==> src/rtl/vga_pkg.sv <==
// Shared VGA display-path constants and the pixel class tag.
package vga_pkg;
    localparam int H_TOTAL  = 800;
    localparam int V_TOTAL  = 525;
    localparam int H_ACTIVE = 640;
    localparam int V_ACTIVE = 480;
    localparam int IMG_DIM  = 256;

    typedef enum logic [1:0] {
        TAG_BG     = 2'd0,
        TAG_WIN    = 2'd1,
        TAG_BORDER = 2'd2
    } pix_tag_t;
endpackage

==> src/rtl/vga_delay_line.sv <==
// Fixed-depth register delay line with a configurable reset value.
module vga_delay_line #(
    parameter int               DEPTH   = 1,
    parameter int               WIDTH   = 1,
    parameter logic [WIDTH-1:0] RST_VAL = '0
) (
    input  logic             clk,
    input  logic             rst_n,
    input  logic [WIDTH-1:0] din,
    output logic [WIDTH-1:0] dout
);
    logic [DEPTH-1:0][WIDTH-1:0] stages;

    always_ff @(posedge clk or negedge rst_n) begin
        if (!rst_n) begin
            for (int i = 0; i < DEPTH; i++) stages[i] <= RST_VAL;
        end else begin
            stages[0] <= din;
            for (int i = 1; i < DEPTH; i++) stages[i] <= stages[i-1];
        end
    end

    assign dout = stages[DEPTH-1];
endmodule

==> src/rtl/vga_pixel_fetch.sv <==
// Fetches a 256x256 grayscale window from a double-buffered framebuffer and
// drives the DAC with latency-matched syncs. Optional border: VGA_BORDER_EN.
import vga_pkg::*;

module vga_pixel_fetch #(
    parameter int         X0           = 192,
    parameter int         Y0           = 112,
    parameter int         MEM_LAT      = 1,
    parameter logic [7:0] BG_COLOR     = 8'h00,
    parameter logic [7:0] BORDER_COLOR = 8'hFF
) (
    input  logic        clk_25,
    input  logic        rst_n,
    input  logic [9:0]  hs,
    input  logic [9:0]  vs,
    input  logic        vga_hsync,
    input  logic        vga_vsync,
    input  logic        sync_blank,
    output logic        mem_rd,
    output logic [16:0] mem_addr,
    input  logic [7:0]  mem_rdata,
    input  logic        swap_req,
    output logic        swap_ack,
    output logic        fb_sel,
    output logic [7:0]  vga_r,
    output logic [7:0]  vga_g,
    output logic [7:0]  vga_b,
    output logic        vga_hsync_o,
    output logic        vga_vsync_o,
    output logic        vga_blank_n,
    output logic        vga_sync_n
);
    localparam logic [9:0] X0_V = 10'(X0);
    localparam logic [9:0] Y0_V = 10'(Y0);

    // Unsigned wrap makes coordinates left/above the origin fail the test.
    logic [9:0] dx, dy;
    logic       in_win;
    assign dx     = hs - X0_V;
    assign dy     = vs - Y0_V;
    assign in_win = (dx < 10'(IMG_DIM)) && (dy < 10'(IMG_DIM));

    pix_tag_t tag_c;
`ifdef VGA_BORDER_EN
    localparam logic [9:0] BX0 = 10'(X0 - 1);
    localparam logic [9:0] BY0 = 10'(Y0 - 1);
    logic [9:0] bx, by;
    logic       ring;
    assign bx   = hs - BX0;
    assign by   = vs - BY0;
    assign ring = (bx <= 10'(IMG_DIM + 1)) && (by <= 10'(IMG_DIM + 1));
`endif

    always_comb begin
        tag_c = TAG_BG;
        if (in_win) tag_c = TAG_WIN;
`ifdef VGA_BORDER_EN
        else if (ring) tag_c = TAG_BORDER;
`endif
    end

    logic [1:0] tag_a;
    always_ff @(posedge clk_25 or negedge rst_n) begin
        if (!rst_n) begin
            mem_rd   <= 1'b0;
            mem_addr <= '0;
            tag_a    <= TAG_BG;
        end else begin
            mem_rd <= in_win;
            tag_a  <= tag_c;
            if (in_win) mem_addr <= {fb_sel, dy[7:0], dx[7:0]};
        end
    end

    logic [1:0] tag_d;
    vga_delay_line #(.DEPTH(MEM_LAT), .WIDTH(2), .RST_VAL(TAG_BG)) u_tag_dl (
        .clk(clk_25), .rst_n(rst_n), .din(tag_a), .dout(tag_d)
    );

    // Syncs go straight to the pins; blank stops one stage short so it can
    // gate the rgb register that shares its final stage.
    logic [1:0] sync_d;
    vga_delay_line #(.DEPTH(2 + MEM_LAT), .WIDTH(2), .RST_VAL(2'b11)) u_sync_dl (
        .clk(clk_25), .rst_n(rst_n), .din({vga_hsync, vga_vsync}), .dout(sync_d)
    );

    logic blank_pre;
    vga_delay_line #(.DEPTH(1 + MEM_LAT), .WIDTH(1), .RST_VAL(1'b1)) u_blank_dl (
        .clk(clk_25), .rst_n(rst_n), .din(sync_blank), .dout(blank_pre)
    );

    logic [7:0] gray;
    logic       blank_q;
    always_ff @(posedge clk_25 or negedge rst_n) begin
        if (!rst_n) begin
            gray    <= 8'h00;
            blank_q <= 1'b1;
        end else begin
            blank_q <= blank_pre;
            if (blank_pre) gray <= 8'h00;
            else begin
                case (pix_tag_t'(tag_d))
                    TAG_WIN:    gray <= mem_rdata;
                    TAG_BORDER: gray <= BORDER_COLOR;
                    default:    gray <= BG_COLOR;
                endcase
            end
        end
    end

    // Flip only at the first blank line, so the displayed buffer never tears.
    logic frame_start;
    assign frame_start = (hs == 10'd0) && (vs == 10'(V_ACTIVE));

    always_ff @(posedge clk_25 or negedge rst_n) begin
        if (!rst_n) begin
            fb_sel   <= 1'b0;
            swap_ack <= 1'b0;
        end else begin
            swap_ack <= 1'b0;
            if (frame_start && swap_req) begin
                fb_sel   <= ~fb_sel;
                swap_ack <= 1'b1;
            end
        end
    end

    assign vga_r       = gray;
    assign vga_g       = gray;
    assign vga_b       = gray;
    assign vga_hsync_o = sync_d[1];
    assign vga_vsync_o = sync_d[0];
    assign vga_blank_n = ~blank_q;
    assign vga_sync_n  = 1'b0;
endmodule

==> config.mk <==
export PLATFORM = ihp-sg13g2
export DESIGN_NAME = vga_pixel_fetch
export DESIGN_NICKNAME = d
export VERILOG_FILES = /design/src/rtl/vga_pkg.sv /design/src/rtl/vga_delay_line.sv /design/src/rtl/vga_pixel_fetch.sv
export SDC_FILE = /design/constraint.sdc
export NUM_CORES = 1
export LEC_CHECK = 0
export ABC_AREA = 0
export BUFFER_PORTS_ARGS = -buffer_cell sg13g2_buf_2
export CAP_MARGIN = 0
export CORE_UTILIZATION = 50
export DETAILED_ROUTE_END_ITERATION = 8
export PLACE_DENSITY = 0.86
export SETUP_SLACK_MARGIN = 0.3
export SYNTH_ARGS = -nofsm -noshare
export SYNTH_HDL_FRONTEND = slang
export SYNTH_SLANG_ARGS = --single-unit
==> constraint.sdc <==
create_clock -name clk_25 -period 3.3 [get_ports clk_25]
set_clock_uncertainty 0.05 [all_clocks]
set_input_delay 0.495 -clock clk_25 [delete_from_list [all_inputs] [get_ports clk_25]]
set_output_delay 0.495 -clock clk_25 [all_outputs]
set_load 0.05 [all_outputs]
# Word-level counts from Yosys, hierarchy flattened
# Cells that the tools add are included.
dict set report word_totals {
  output_inout_bits 48
  input_bits 34
  ff_bits 39
  wordCells 30
}
dict set report op_classes {
  reduce_logical 4
  order_cmp 2
  mux 4
  bitwise_logic 2
  eq_ne 3
  add_sub_neg 2
}
# operator n
set ops {}
lappend ops {{$lt 10x9->1 const B} 2}
lappend ops {{$pmux 8 s2} 1}
lappend ops {{$eq 10x9->1 const B} 1}
lappend ops {{$logic_not 10->1} 1}
lappend ops {{$sub 10x7->10 const B} 1}
lappend ops {{$sub 10x8->10 const B} 1}
lappend ops {{$mux 8} 1}
lappend ops {{$logic_and 1x1->1} 3}
lappend ops {{$eq 1x2->1 const B} 1}
lappend ops {{$mux 1} 2}
lappend ops {{$not 1->1} 2}
lappend ops {{$eq 1x1->1 const B} 1}

# Longest topological paths before layout
# Gate-level depths: netlist of run 1.
dict set report logic_depth {
  depth_word 4
  mapped_depth 6
}

# Cells and area by module
# A second synthesis of run 1 with hierarchy kept.
dict set report unflattened {
  cells_unflattened 133
  hier_area_um2 2910.3
}
# mod instances area_each_um2 seq_area_each_um2 cells_each
set by_module_without_submodules {}
lappend by_module_without_submodules {vga_pixel_fetch 1 2362.3 1420.7 115}
lappend by_module_without_submodules {{vga_delay_line (u_sync_dl)} 1 337.5 293.9 12}
lappend by_module_without_submodules {{vga_delay_line (u_blank_dl)} 1 112.5 98.0 4}
lappend by_module_without_submodules {{vga_delay_line (u_tag_dl)} 1 98.0 98.0 2}

# Worst setup path before layout of run 1
# No wires, ideal clock.
dict set report synth_path {
  path_type {input to register}
  start {input port vs[6]}
  end {register mem_addr[10]}
  arrival_time_ns 1.440
  t_required_ns 3.127
  cell_stages 6
  path_slack_ns 1.687
  cell_sequence {and2_2 -> a21oi_2 -> xnor2_1 -> nor4_2 -> buf_8 -> mux2_1}
}
dict set report synth_between {
  elab_chain_len 3
}
# item line
set synth_rtl {}
lappend synth_rtl {{start, declared} vga_pixel_fetch.sv:15} ;# input logic [9:0] vs,
lappend synth_rtl {{$sub 10x7->10} vga_pixel_fetch.sv:40} ;# assign dy = vs - Y0_V;
lappend synth_rtl {{$lt 10x9->1} vga_pixel_fetch.sv:41} ;# assign in_win = (dx < 10'(IMG_DIM)) && (dy < 10'(IMG_DIM));
lappend synth_rtl {{$logic_and 1x1->1} vga_pixel_fetch.sv:41}
lappend synth_rtl {{named net in_win} vga_pixel_fetch.sv:38} ;# logic in_win;
lappend synth_rtl {{end signal, assigned} vga_pixel_fetch.sv:71} ;# if (in_win) mem_addr <= {fb_sel, dy[7:0], dx[7:0]};
lappend synth_rtl {{end, declared} vga_pixel_fetch.sv:20} ;# output logic [16:0] mem_addr,
# The timed path passes the listed nets, and every way through them passes these cells.
# A chain may end at the register's enable or synchronous reset.

# Worst setup path after layout of run 1
dict set report layout_path {
  start {input port vs[5]}
  end {register mem_addr[2]}
}
dict set report layout_between {
  elab_chain_len 3
}
# item line
set layout_rtl {}
lappend layout_rtl {{$sub 10x7->10} vga_pixel_fetch.sv:40}
lappend layout_rtl {{$lt 10x9->1} vga_pixel_fetch.sv:41}
lappend layout_rtl {{$logic_and 1x1->1} vga_pixel_fetch.sv:41}
# Every way passes these cells.

==> metrics.cfg, run 1 <==
[status]
status = finished, final reports clean

[drt]
detailroute.via_count = 1046
wirelength_um = 5170
drt-pass1-iter-count = 4
avgRoutedWirePerCell_um = 26.3
dr.first_iter.drc_count = 51
final_antenna_net_count = 0
route.detailed.drc = 0
vias_per_cell = 5.31

[logic_synthesis]
synth_commonest_cells = dfrbpq_1 (38), buf_1 (18), inv_1 (10), and2_1 (9), mux2_1 (9)
syn-num-nets = 152
syn-cell-area_mm2 = 0.00275
netlist.top_cell.by_area = dfrbpq_1
yosysUniqueCellTypes = 21
synth_top_cell_area_share_pct = 67.7
dominant_cell_by_count_in_the_synthesized_netlist = dfrbpq_1
synth.area.top_cells = dfrbpq_1 (68%), mux2_1 (5.9%), mux2_2 (5.1%)
yosysSeqAreaShare_pct = 67.7
ys_seq_elements = 38
synthFlopType = dfrbpq_1
per_instance_average_area_after_synthesis_um2 = 23.3
yosys_warnings = 1
postSynthCellCount = 118

[hold_path]
worst_hold_path_type = flop to flop

[power]
combPwrFrac_pct = 20.4
cellLeakagePower_nw = 136
switchingPower_mw = 0.266
intPower_mw = 0.887
pwr_density_cell_mw_per_mm2 = 328
total_power_mw = 1.15
vdd_drop_max_mv = 2.11
seq_power_share_pct = 62.7
switching_share_pct = 23.1
power_frac_clock_pct = 16.8

[place]
detailed_place_hpwl_um = 4340
gp_routability_congestion = 0.608
place.port_buffers = 80
post-place-cells = 186
place_ws_ns = 1.64

[clock_tree]
path_clk_slew_ns = 0.04
ctsHoldBuffers = 0
clock_latency_ns = 0.22
cts_buf_count = 9
cts.sinks = 38
tritoncts = built
cts_resized = 0
buffers_inserted_during_post_cts_setup_optimization = 0
ctsLongestPathBuffers = 2
clock_tree.htree_level_count = 3
clock-root-buffer = buf_4

[die]
floorplan.core_area_mm2 = 0.00527
ios = 82
dieArea_mm2 = 0.0119
die_h_um = 109
tap_cells = 0
chipWidth_um = 109
num_rows = 19
initial_utilization_pct = 52.1

[flow_run]
total_of_max_cap_violations = 0

[grt]
grt_max_degree = 9
global_route.overflow_total = 0
grt_usage_pct = 6.35
antenna_violations_before_repair = 0
grt_first_pass_wirelength_um = 7960
grt_pass1_vias = 1178

[sta]
setup_tns_ns = 0
postLayoutSetupSlackWorst_ns = 1.87
period_needed_ns = 1.43
grt_setup_unrepaired = false
max-slew-margin-rel_pct = 91.4
number_of_max_fanout_violations_in_the_final_report = 0
min_period_over_period_pct = 43.4
worst_pin_slew_ns = 0.216
final-setup-viol-count = 0
maxSlewViolCount = 0
fmax_mhz = 698
final-hold-violation-count = 0

[setup_path]
worst-endpoint-arrival_ns = 1.49
critical_path.max_fanout = 8
worst-setup-path-type = input port to flop
start_kind = input port
worstPathRequired_ns = 3.35
crit_path_end_kind = flop
max_stage_delay_ns = 0.24
list_of_cells_traversed_by_the_critical_path = buf_2 -> and2_2 -> a21oi_2 -> xnor2_1 -> nor4_2 -> buf_1 -> mux2_2
slowest_stage = buf_1

[finish]
total_area_of_multi_input_combinational_cells_um2 = 671
instances_no_fill = 197
layout-area-overhead-vs-synth_pct = 27.8
fillers = 245
proportion_of_layout_cells_with_a_drive_suffix_above_1_pct = 50.3
n_antenna_cell = 0
final_nets = 231
final-seq-area_mm2 = 0.00186

-- placed cells by master (no fill, tap or decap) --
master     n
buf_2     80
and2_2     1
a21oi_2    1
buf_1      7
nor4_1     6
nand2b_1   1
nor2_1     1
nand4_1    2
nand3_1    1
tielo      1
mux2_2     7
nor4_2     1
buf_4      9
xor2_1     4
xnor2_1    2
nor3_1     1
o21ai_1    1
and2_1     9
inv_1     12
nand2_1    3
mux2_1     9
dfrbpq_1  38
-- final timing paths --
kind | start | depth (start not counted) | endpoint | slack, ns
max | vs[5] | 7 | mem_addr[2]$_DFFE_PN0P_ | 1.87
min | u_sync_dl.stages[3]$_DFF_PN1_ | 0 | u_sync_dl.dout[1]$_DFF_PN1_ | 0.14
max reg2reg | u_blank_dl.dout$_DFF_PN1_ | 2 | vga_b[7]$_DFF_PN0_ | 2.69
min reg2reg | u_sync_dl.stages[3]$_DFF_PN1_ | 0 | u_sync_dl.dout[1]$_DFF_PN1_ | 0.14
max in group asynchronous | rst_n | 3 | u_sync_dl.stages[2]$_DFF_PN1_ | 2.26
min in group asynchronous | rst_n | 1 | mem_addr[2]$_DFFE_PN0P_ | 0.46
-- power groups by stage --
| stage | registers (mW) | logic (mW) | clock network, mW |
|---|---|---|---|
| after detailed placement | 0.730 | 0.239 | 0 |
| after global placement | 0.730 | 0.235 | 0 |
| after CTS | 0.725 | 0.238 | 0.202 |
| after global routing | 0.730 | 0.247 | 0.219 |
| final | 0.724 | 0.236 | 0.194 |
| after floorplan | 0.829 | 0.0553 | 0 |
-- state kept, by name, indices dropped and copies added, names as in the netlist --
register	count
mem_rd	1
fb_sel	1
u_sync_dl.stages	4
u_blank_dl.stages	1
vga_b	8
u_tag_dl.dout	1
u_blank_dl.dout	1
u_sync_dl.dout	2
swap_ack	1
mem_addr	17
blank_q	1
-- through the flow --
stage	instance area, um^2	util (%)	hold slack (ns)
3_5_place_dp	3370	63.9	0.136
6_report	3510	66.6	0.145
3_3_place_gp	3370	63.9	0.134
5_1_grt	3510	66.6	0.149
4_1_cts	3510	66.6	0.147
2_1_floorplan	2750	-	0.134
-- logic make-up after synthesis --
group           count (synthesis)  synth area share, %
xor+xnor                        6                 3.17
buf+inv                        29                 7.59
compound gates                  2                0.858
mux                            16                 11.0
simple gates                   26                 9.37
other cells                     1                0.264
flops                          38                 67.7
-- cell type report --
type / instances / share of cell area, %
Multi-Input combinational cell: 50 / 19.1
Clock buffer: 9 / 3.72
Timing Repair Buffer: 87 / 22.1
Clock inverter: 2 / 0.310
Inverter: 10 / 1.55
Tie cell: 1 / 0.207
Sequential cell: 38 / 53.0
-- metal layers --
metal   track usage, %  routed length [um]  up-vias
Metal1               -                   -      559
Metal2            14.0                2270      468
Metal3            11.6                2810       19
Metal4               0                  88        0
Metal5               0                   0        -
-- worst max-delay path: cells and delay by family --
kind	cells	cell delay, ns
AOI/OAI and AO/OA	1	0.08
xor gates and xnor gates	1	0.11
buffers and inverters	2	0.31
muxes	1	0.22
and+or+nand+nor	2	0.26
No activity file was read; power rests on OpenSTA's default activity.
==> inputs of run 2 (changes only) <==
- CORE_UTILIZATION: 50 -> 46
- PLACE_DENSITY: 0.86 -> 0.8
- clock period: 3.3 -> 1.5 ns (I/O delays scaled with it)
==> run 2 against run 1 <==
Effect of this change:
- global-route usage down 0.26 points
- non-clock buffer count unchanged
- sequential share of layout area shrank 0.082 points
- cell area rose by 0.15%
- first-iteration DRC count is the same
- sequential cell count did not move
- combinational power grew 120%
- largest cell class unchanged
- worst setup slack got worse by 1.4 ns
- power up 120%
- utilization fell by 6.0 points
- via count up 0.67%
- clock-buffer cell count did not move
==> metrics.cfg, run 2 (same netlist as run 1, synthesis figures left out) <==
[status]
status = finished, final reports clean

[sta]
postLayoutSetupSlackWorst_ns = 0.432  ; -1.43 ns
period_needed_ns = 1.07
fmax_mhz = 936
min_period_over_period_pct = 71.2
grt_setup_unrepaired = false
max-slew-margin-rel_pct = 91.4  ; about the same
maxSlewViolCount = 0  ; unchanged
final-setup-viol-count = 0  ; unchanged
setup_tns_ns = 0  ; unchanged
number_of_max_fanout_violations_in_the_final_report = 0  ; unchanged
worst_pin_slew_ns = 0.214  ; -0.00144 ns
final-hold-violation-count = 0  ; unchanged

[drt]
route.detailed.drc = 0  ; unchanged
dr.first_iter.drc_count = 51  ; unchanged
avgRoutedWirePerCell_um = 27.4  ; +4.3%
final_antenna_net_count = 0  ; unchanged
wirelength_um = 5400  ; +4.3%
vias_per_cell = 5.35  ; +0.67%
detailroute.via_count = 1053  ; +0.67%
drt-pass1-iter-count = 4  ; unchanged

[finish]
register_containing_the_most_flip_flops_in_the_final_layout = mem_addr
largest_reg_flops = 17  ; unchanged
mostFrequentLayoutCell = buf_2
proportion_of_layout_cells_with_a_drive_suffix_above_1_pct = 51.8  ; +1.5 points
layout.cells.most_common_list = buf_2 (83), dfrbpq_1 (38), inv_1 (12)
fillers = 292  ; +19%
final_nets = 231  ; unchanged
instances_no_fill = 197  ; unchanged
n_antenna_cell = 0  ; unchanged
layout-area-overhead-vs-synth_pct = 28.0

[clock_tree]
ctsHoldBuffers = 0  ; unchanged
clock-root-buffer = buf_4
ctsLongestPathBuffers = 2  ; unchanged
tritoncts = built
cts_resized = 0  ; unchanged
cts.sinks = 38  ; unchanged
path_clk_slew_ns = 0.04  ; about the same
buffers_inserted_during_post_cts_setup_optimization = 0  ; unchanged
clock_tree.htree_level_count = 3  ; unchanged
clock_latency_ns = 0.22  ; about the same
cts_buf_count = 9  ; unchanged

[place]
place_ws_ns = 0.201  ; -1.44 ns
detailed_place_hpwl_um = 4540  ; +4.6%
gp_routability_congestion = 0.551  ; -9.3%
place.port_buffers = 80  ; unchanged
post-place-cells = 186  ; unchanged

[power]
combPwrFrac_pct = 20.4  ; about the same
switching_share_pct = 23.5  ; +0.42 points
vdd_drop_max_mv = 2.82  ; +33%
power_frac_clock_pct = 17.1  ; +0.3 points
seq_power_share_pct = 62.5  ; -0.2 points
total_power_mw = 2.55  ; +120%
switchingPower_mw = 0.599  ; +130%
cellLeakagePower_nw = 168  ; +24%
intPower_mw = 1.95  ; +120%
pwr_density_cell_mw_per_mm2 = 725  ; +120%

[hold_path]
min_delay_path_depth = 2  ; +2
worst_hold_path_type = input port to flop
hp-start = vga_hsync
hold-path-endpoint = u_sync_dl.stages[1]$_DFF_PN1_

[die]
tap_cells = 0  ; unchanged
dieArea_mm2 = 0.0126  ; +5.9%
initial_utilization_pct = 47.3  ; -4.8 points
die_h_um = 112  ; +2.9%
chipWidth_um = 112  ; +2.9%
floorplan.core_area_mm2 = 0.00581  ; +10%
ios = 82  ; unchanged
num_rows = 20  ; +1

[setup_path]
worstPathRequired_ns = 1.55  ; -1.80 ns
timing.reg2reg.worst_path_depth = 2  ; unchanged
startpoint = vs[5]
slowest_stage = mux2_2
worstReg2RegEnd = vga_b[2]$_DFF_PN0_
cp_common_cell = buf_2
worst-endpoint-arrival_ns = 1.11  ; -0.38 ns
critical_path.max_fanout = 8  ; unchanged
worst_r2r_startpoint = u_blank_dl.dout$_DFF_PN1_
worst-setup-path-type = input port to flop
crit_path_end_kind = flop
list_of_cells_traversed_by_the_critical_path = buf_2 -> and2_2 -> a21oi_2 -> xnor2_1 -> nor4_2 -> buf_2 -> mux2_2
start_kind = input port
max_stage_delay_ns = 0.20  ; -0.04 ns
reg2reg_slack_ns = 0.87  ; -1.82 ns

[grt]
antenna_violations_before_repair = 0  ; unchanged
grt_first_pass_wirelength_um = 8110  ; +1.9%
grt_max_degree = 9  ; unchanged
grt_pass1_vias = 1203  ; +2.1%
grt_usage_pct = 6.09  ; -0.26 points
global_route.overflow_total = 0  ; unchanged

[flow_run]
total_of_max_cap_violations = 0  ; unchanged

run 2: stage by stage:
stage | instance area, um^2 | hold WS (ns) | util (%)
after floorplan | 2750 | 0.134 | -
after global placement | 3380 | 0.135 | 58.2
after detailed placement | 3380 | 0.134 | 58.2
after CTS | 3520 | 0.0553 | 60.6
after global routing | 3520 | 0.0442 | 60.6
final | 3520 | 0.0606 | 60.6
run 2: how the worst max path moves through the flow:
stage / to / slack, ns / depth (start not counted)
after global placement: mem_addr[1]$_DFFE_PN0P_ / 0.24 / 7
after floorplan: mem_addr[10]$_DFFE_PN0P_ / 0.16 / 6
final: mem_addr[1]$_DFFE_PN0P_ / 0.43 / 7
after detailed placement: mem_addr[2]$_DFFE_PN0P_ / 0.20 / 7
after CTS: mem_addr[1]$_DFFE_PN0P_ / 0.43 / 7
after global routing: mem_addr[16]$_DFFE_PN0P_ / 0.39 / 7
run 2: layout make-up:
cell class | count | area [um^2] | share of cell area [%]
clock buffer | 9 | 131 | 3.71
inverter | 10 | 54.4 | 1.55
tie | 1 | 7.26 | 0.206
sequential | 38 | 1860 | 52.9
timing repair buffer | 87 | 782 | 22.2
multi-input combinational | 50 | 671 | 19.1
clock inverter | 2 | 10.9 | 0.309
run 2: critical path: cells and delay by family:
family                    cells  cell delay, ns
buffers and inverters         2            0.26
muxes                         1            0.20
and+or+nand+nor               2            0.25
xor gates and xnor gates      1            0.11
AOI/OAI and AO/OA             1            0.08
run 2: layer usage:
metal	wire length (um)	up-vias	GRT usage, %
Metal5	0	-	0
Metal4	80	0	0.154
Metal3	2910	14	11.0
Metal2	2410	482	13.4
Metal1	-	557	-
run 2: power by group through the flow:
stage	registers [mW]	clock network [mW]	logic [mW]
2_1_floorplan	1.82	0	0.122
3_3_place_gp	1.61	0	0.517
3_5_place_dp	1.61	0	0.527
4_1_cts	1.60	0.450	0.525
5_1_grt	1.61	0.484	0.545
6_report	1.59	0.437	0.521
==> inputs of run 3 (changes only) <==
- clock period: 1.5 -> 1 ns (I/O delays scaled with it)
==> run 3 against run 2 <==
Effect of this change:
- the run now ends with setup timing unresolved
- worst setup slack worse by 0.45 ns
- cell count grew 23%
- power is 78% higher
- largest power group unchanged
- highest routed layer unchanged
==> metrics.cfg, run 3 (same netlist as run 1, synthesis figures left out) <==
[drt]
metal3RoutedLength_um = 3590  ; +23%
avgRoutedWirePerCell_um = 34.5  ; +26%
vias_per_cell = 5.56  ; +4.1%
wl_metal4_um = 358  ; +350%
detailroute.via_count = 1346  ; +28%
drt-pass1-iter-count = 4  ; unchanged
route.detailed.drc = 0  ; unchanged
wirelength_um = 8350  ; +55%
dr.first_iter.drc_count = 46  ; -9.8%
drt-metal2-wl_um = 4410  ; +83%
highest_layer = Metal4
final_antenna_net_count = 0  ; unchanged

[die]
floorplan.core_area_mm2 = 0.00581  ; unchanged
initial_utilization_pct = 47.3  ; unchanged
ios = 82  ; unchanged
die_h_um = 112  ; unchanged
tap_cells = 0  ; unchanged
chipWidth_um = 112  ; unchanged
num_rows = 20  ; unchanged
dieArea_mm2 = 0.0126  ; unchanged

[setup_path]
critical_path.max_fanout = 8  ; unchanged
timing.reg2reg.worst_path_depth = 3  ; +1
worst_r2r_startpoint = mem_addr[15]$_DFFE_PN0P_
list_of_cells_traversed_by_the_critical_path = buf_16 -> and2_2 -> a21oi_2 -> xnor2_1 -> nor4_2 -> buf_2 -> buf_8 -> mux2_2
endpoint = mem_addr[0]$_DFFE_PN0P_
reg2reg_slack_ns = 0.29  ; -0.58 ns
max_stage_delay_ns = 0.18  ; -0.02 ns
startpoint = vs[6]
worst-setup-path-type = input port to flop
slowest_stage = mux2_2
worst-endpoint-arrival_ns = 1.07  ; -0.04 ns
worstReg2RegEnd = mem_addr[15]$_DFFE_PN0P_
worstPathRequired_ns = 1.06  ; -0.49 ns
crit_path_end_kind = flop
start_kind = input port

[grt]
grt_max_degree = 9  ; unchanged
grt_usage_pct = 8.64  ; +2.6 points
grt_pass1_vias = 1402  ; +17%
global_route.overflow_total = 0  ; unchanged
antenna_violations_before_repair = 0  ; unchanged
grt_first_pass_wirelength_um = 11300  ; +39%

[finish]
layout-area-overhead-vs-synth_pct = 82.2
total_area_of_multi_input_combinational_cells_um2 = 753  ; +12%
layout.cells.most_common_list = buf_8 (58), buf_1 (39), dfrbpq_2 (29), buf_2 (27), buf_4 (11)
fillers = 147  ; -50%
final_core_utilization_pct = 86.3  ; +26 points
final_nets = 271  ; +17%
n_antenna_cell = 0  ; unchanged
largest_reg_flops = 17  ; unchanged
mostFrequentLayoutCell = buf_8
proportion_of_layout_cells_with_a_drive_suffix_above_1_pct = 63.2  ; +11 points
final-seq-area_mm2 = 0.00191  ; +2.8%
register_containing_the_most_flip_flops_in_the_final_layout = mem_addr
instances_no_fill = 242  ; +23%

[sta]
postLayoutSetupSlackWorst_ns = -0.0143  ; -0.446 ns
fmax_mhz = 986
min_period_over_period_pct = 101
maxSlewViolCount = 0  ; unchanged
number_of_max_fanout_violations_in_the_final_report = 0  ; unchanged
final-hold-violation-count = 0  ; unchanged
final-setup-viol-count = 5  ; +5
grt_setup_unrepaired = true
worst_pin_slew_ns = 0.198  ; -0.0168 ns
max-slew-margin-rel_pct = 92.1  ; +0.67 points
period_needed_ns = 1.01

[status]
status = finished, violations left
violations_in_the_final_reports = setup timing

[power]
pwr_density_cell_mw_per_mm2 = 908  ; +25%
switchingPower_mw = 1.11  ; +85%
cellLeakagePower_nw = 127  ; -24%
switching_share_pct = 24.3  ; +0.87 points
intPower_mw = 3.44  ; +76%
power_frac_clock_pct = 16.5  ; -0.6 points
vdd_drop_max_mv = 15.4  ; +450%
combPwrFrac_pct = 28.3  ; +7.9 points
seq_power_share_pct = 55.2  ; -7.3 points

[place]
gp_routability_congestion = 0.546  ; -0.94%
post-place-cells = 199  ; +7.0%
place.port_buffers = 80  ; unchanged
detailed_place_hpwl_um = 4680  ; +3.2%

[hold_path]
hp-start = mem_rdata[4]
worst_hold_path_type = input port to flop

[clock_tree]
clock_tree.htree_level_count = 3  ; unchanged
clock_latency_ns = 0.22  ; about the same
cts.sinks = 38  ; unchanged
path_clk_slew_ns = 0.05  ; about the same
clock-root-buffer = buf_4
ctsLongestPathBuffers = 2  ; unchanged
tritoncts = built
cts_buf_count = 9  ; unchanged

[flow_run]
total_of_max_cap_violations = 0  ; unchanged

==> run 3: per-stage QoR <==
| step | instance area, um^2 | hold slack [ns] | setup WS, ns | total power [mW] | setup TNS, ns |
|---|---|---|---|---|---|
| finish | 5010 | 0.0296 | -0.0143 | 4.55 | -0.0558 |
| global route | 5010 | 0.00589 | -0.0450 | 4.68 | -0.268 |
| CTS | 4870 | 0.0215 | 0.0603 | 4.43 | 0 |
| detailed placement | 3590 | 0.138 | -0.195 | 3.24 | -3.09 |
| global placement | 3590 | 0.135 | -0.159 | 3.21 | -2.39 |
| floorplan | 2880 | 0.134 | -0.268 | 2.92 | -3.82 |
==> run 3: routing by layer <==
metal | vias to the layer above | GRT usage, %
Metal5 | - | 0
Metal1 | 645 | -
Metal4 | 0 | 0.771
Metal3 | 38 | 12.9
Metal2 | 663 | 22.1
==> run 3: power groups by stage <==
stage / registers, mW / clock network [mW] / logic [mW]
detailed placement: 2.42 / 0 / 0.820
global route: 2.52 / 0.829 / 1.33
CTS: 2.48 / 0.748 / 1.20
global placement: 2.41 / 0 / 0.803
floorplan: 2.74 / 0 / 0.188
finish: 2.51 / 0.750 / 1.29
==> run 3: what timing repair did <==
action / 4_1_cts / 5_1_grt
setup buffers: 16 / 8
gates resized for setup: 134 / 9
pin swaps: 12 / 4
hold endpoints to repair: 3 / 0
gates cloned: 0 / 0
hold buffers: 3 / 0
setup endpoints to repair: 67 / 69
==> run 3: how the worst min path moves through the flow <==
stage / endpoint / slack (ns) / cells past startpoint
final: vga_b[4]$_DFF_PN0_ / 0.03 / 2
after global routing: vga_b[4]$_DFF_PN0_ / 0.006 / 2
after CTS: vga_b[2]$_DFF_PN0_ / 0.02 / 2
after detailed placement: u_sync_dl.stages[3]$_DFF_PN1_ / 0.14 / 0
after global placement: u_sync_dl.dout[1]$_DFF_PN1_ / 0.13 / 0
after floorplan: u_blank_dl.dout$_DFF_PN1_ / 0.13 / 0
==> run 3: final cells by class <==
type / instances / share of cell area (%)
multi-input cells: 50 / 15.0
inverters: 10 / 1.63
tie cells: 1 / 0.145
clock inverters: 2 / 0.217
repair buffers: 127 / 41.4
flip-flops and latches: 38 / 38.2
clock buffers: 14 / 3.33
==> run 3: worst max-delay path, delay by kind of cell <==
kind | cells | cell delay (ns)
buf+inv | 3 | 0.30
compound gates | 1 | 0.08
simple gates | 2 | 0.25
xor+xnor | 1 | 0.11
mux | 1 | 0.18
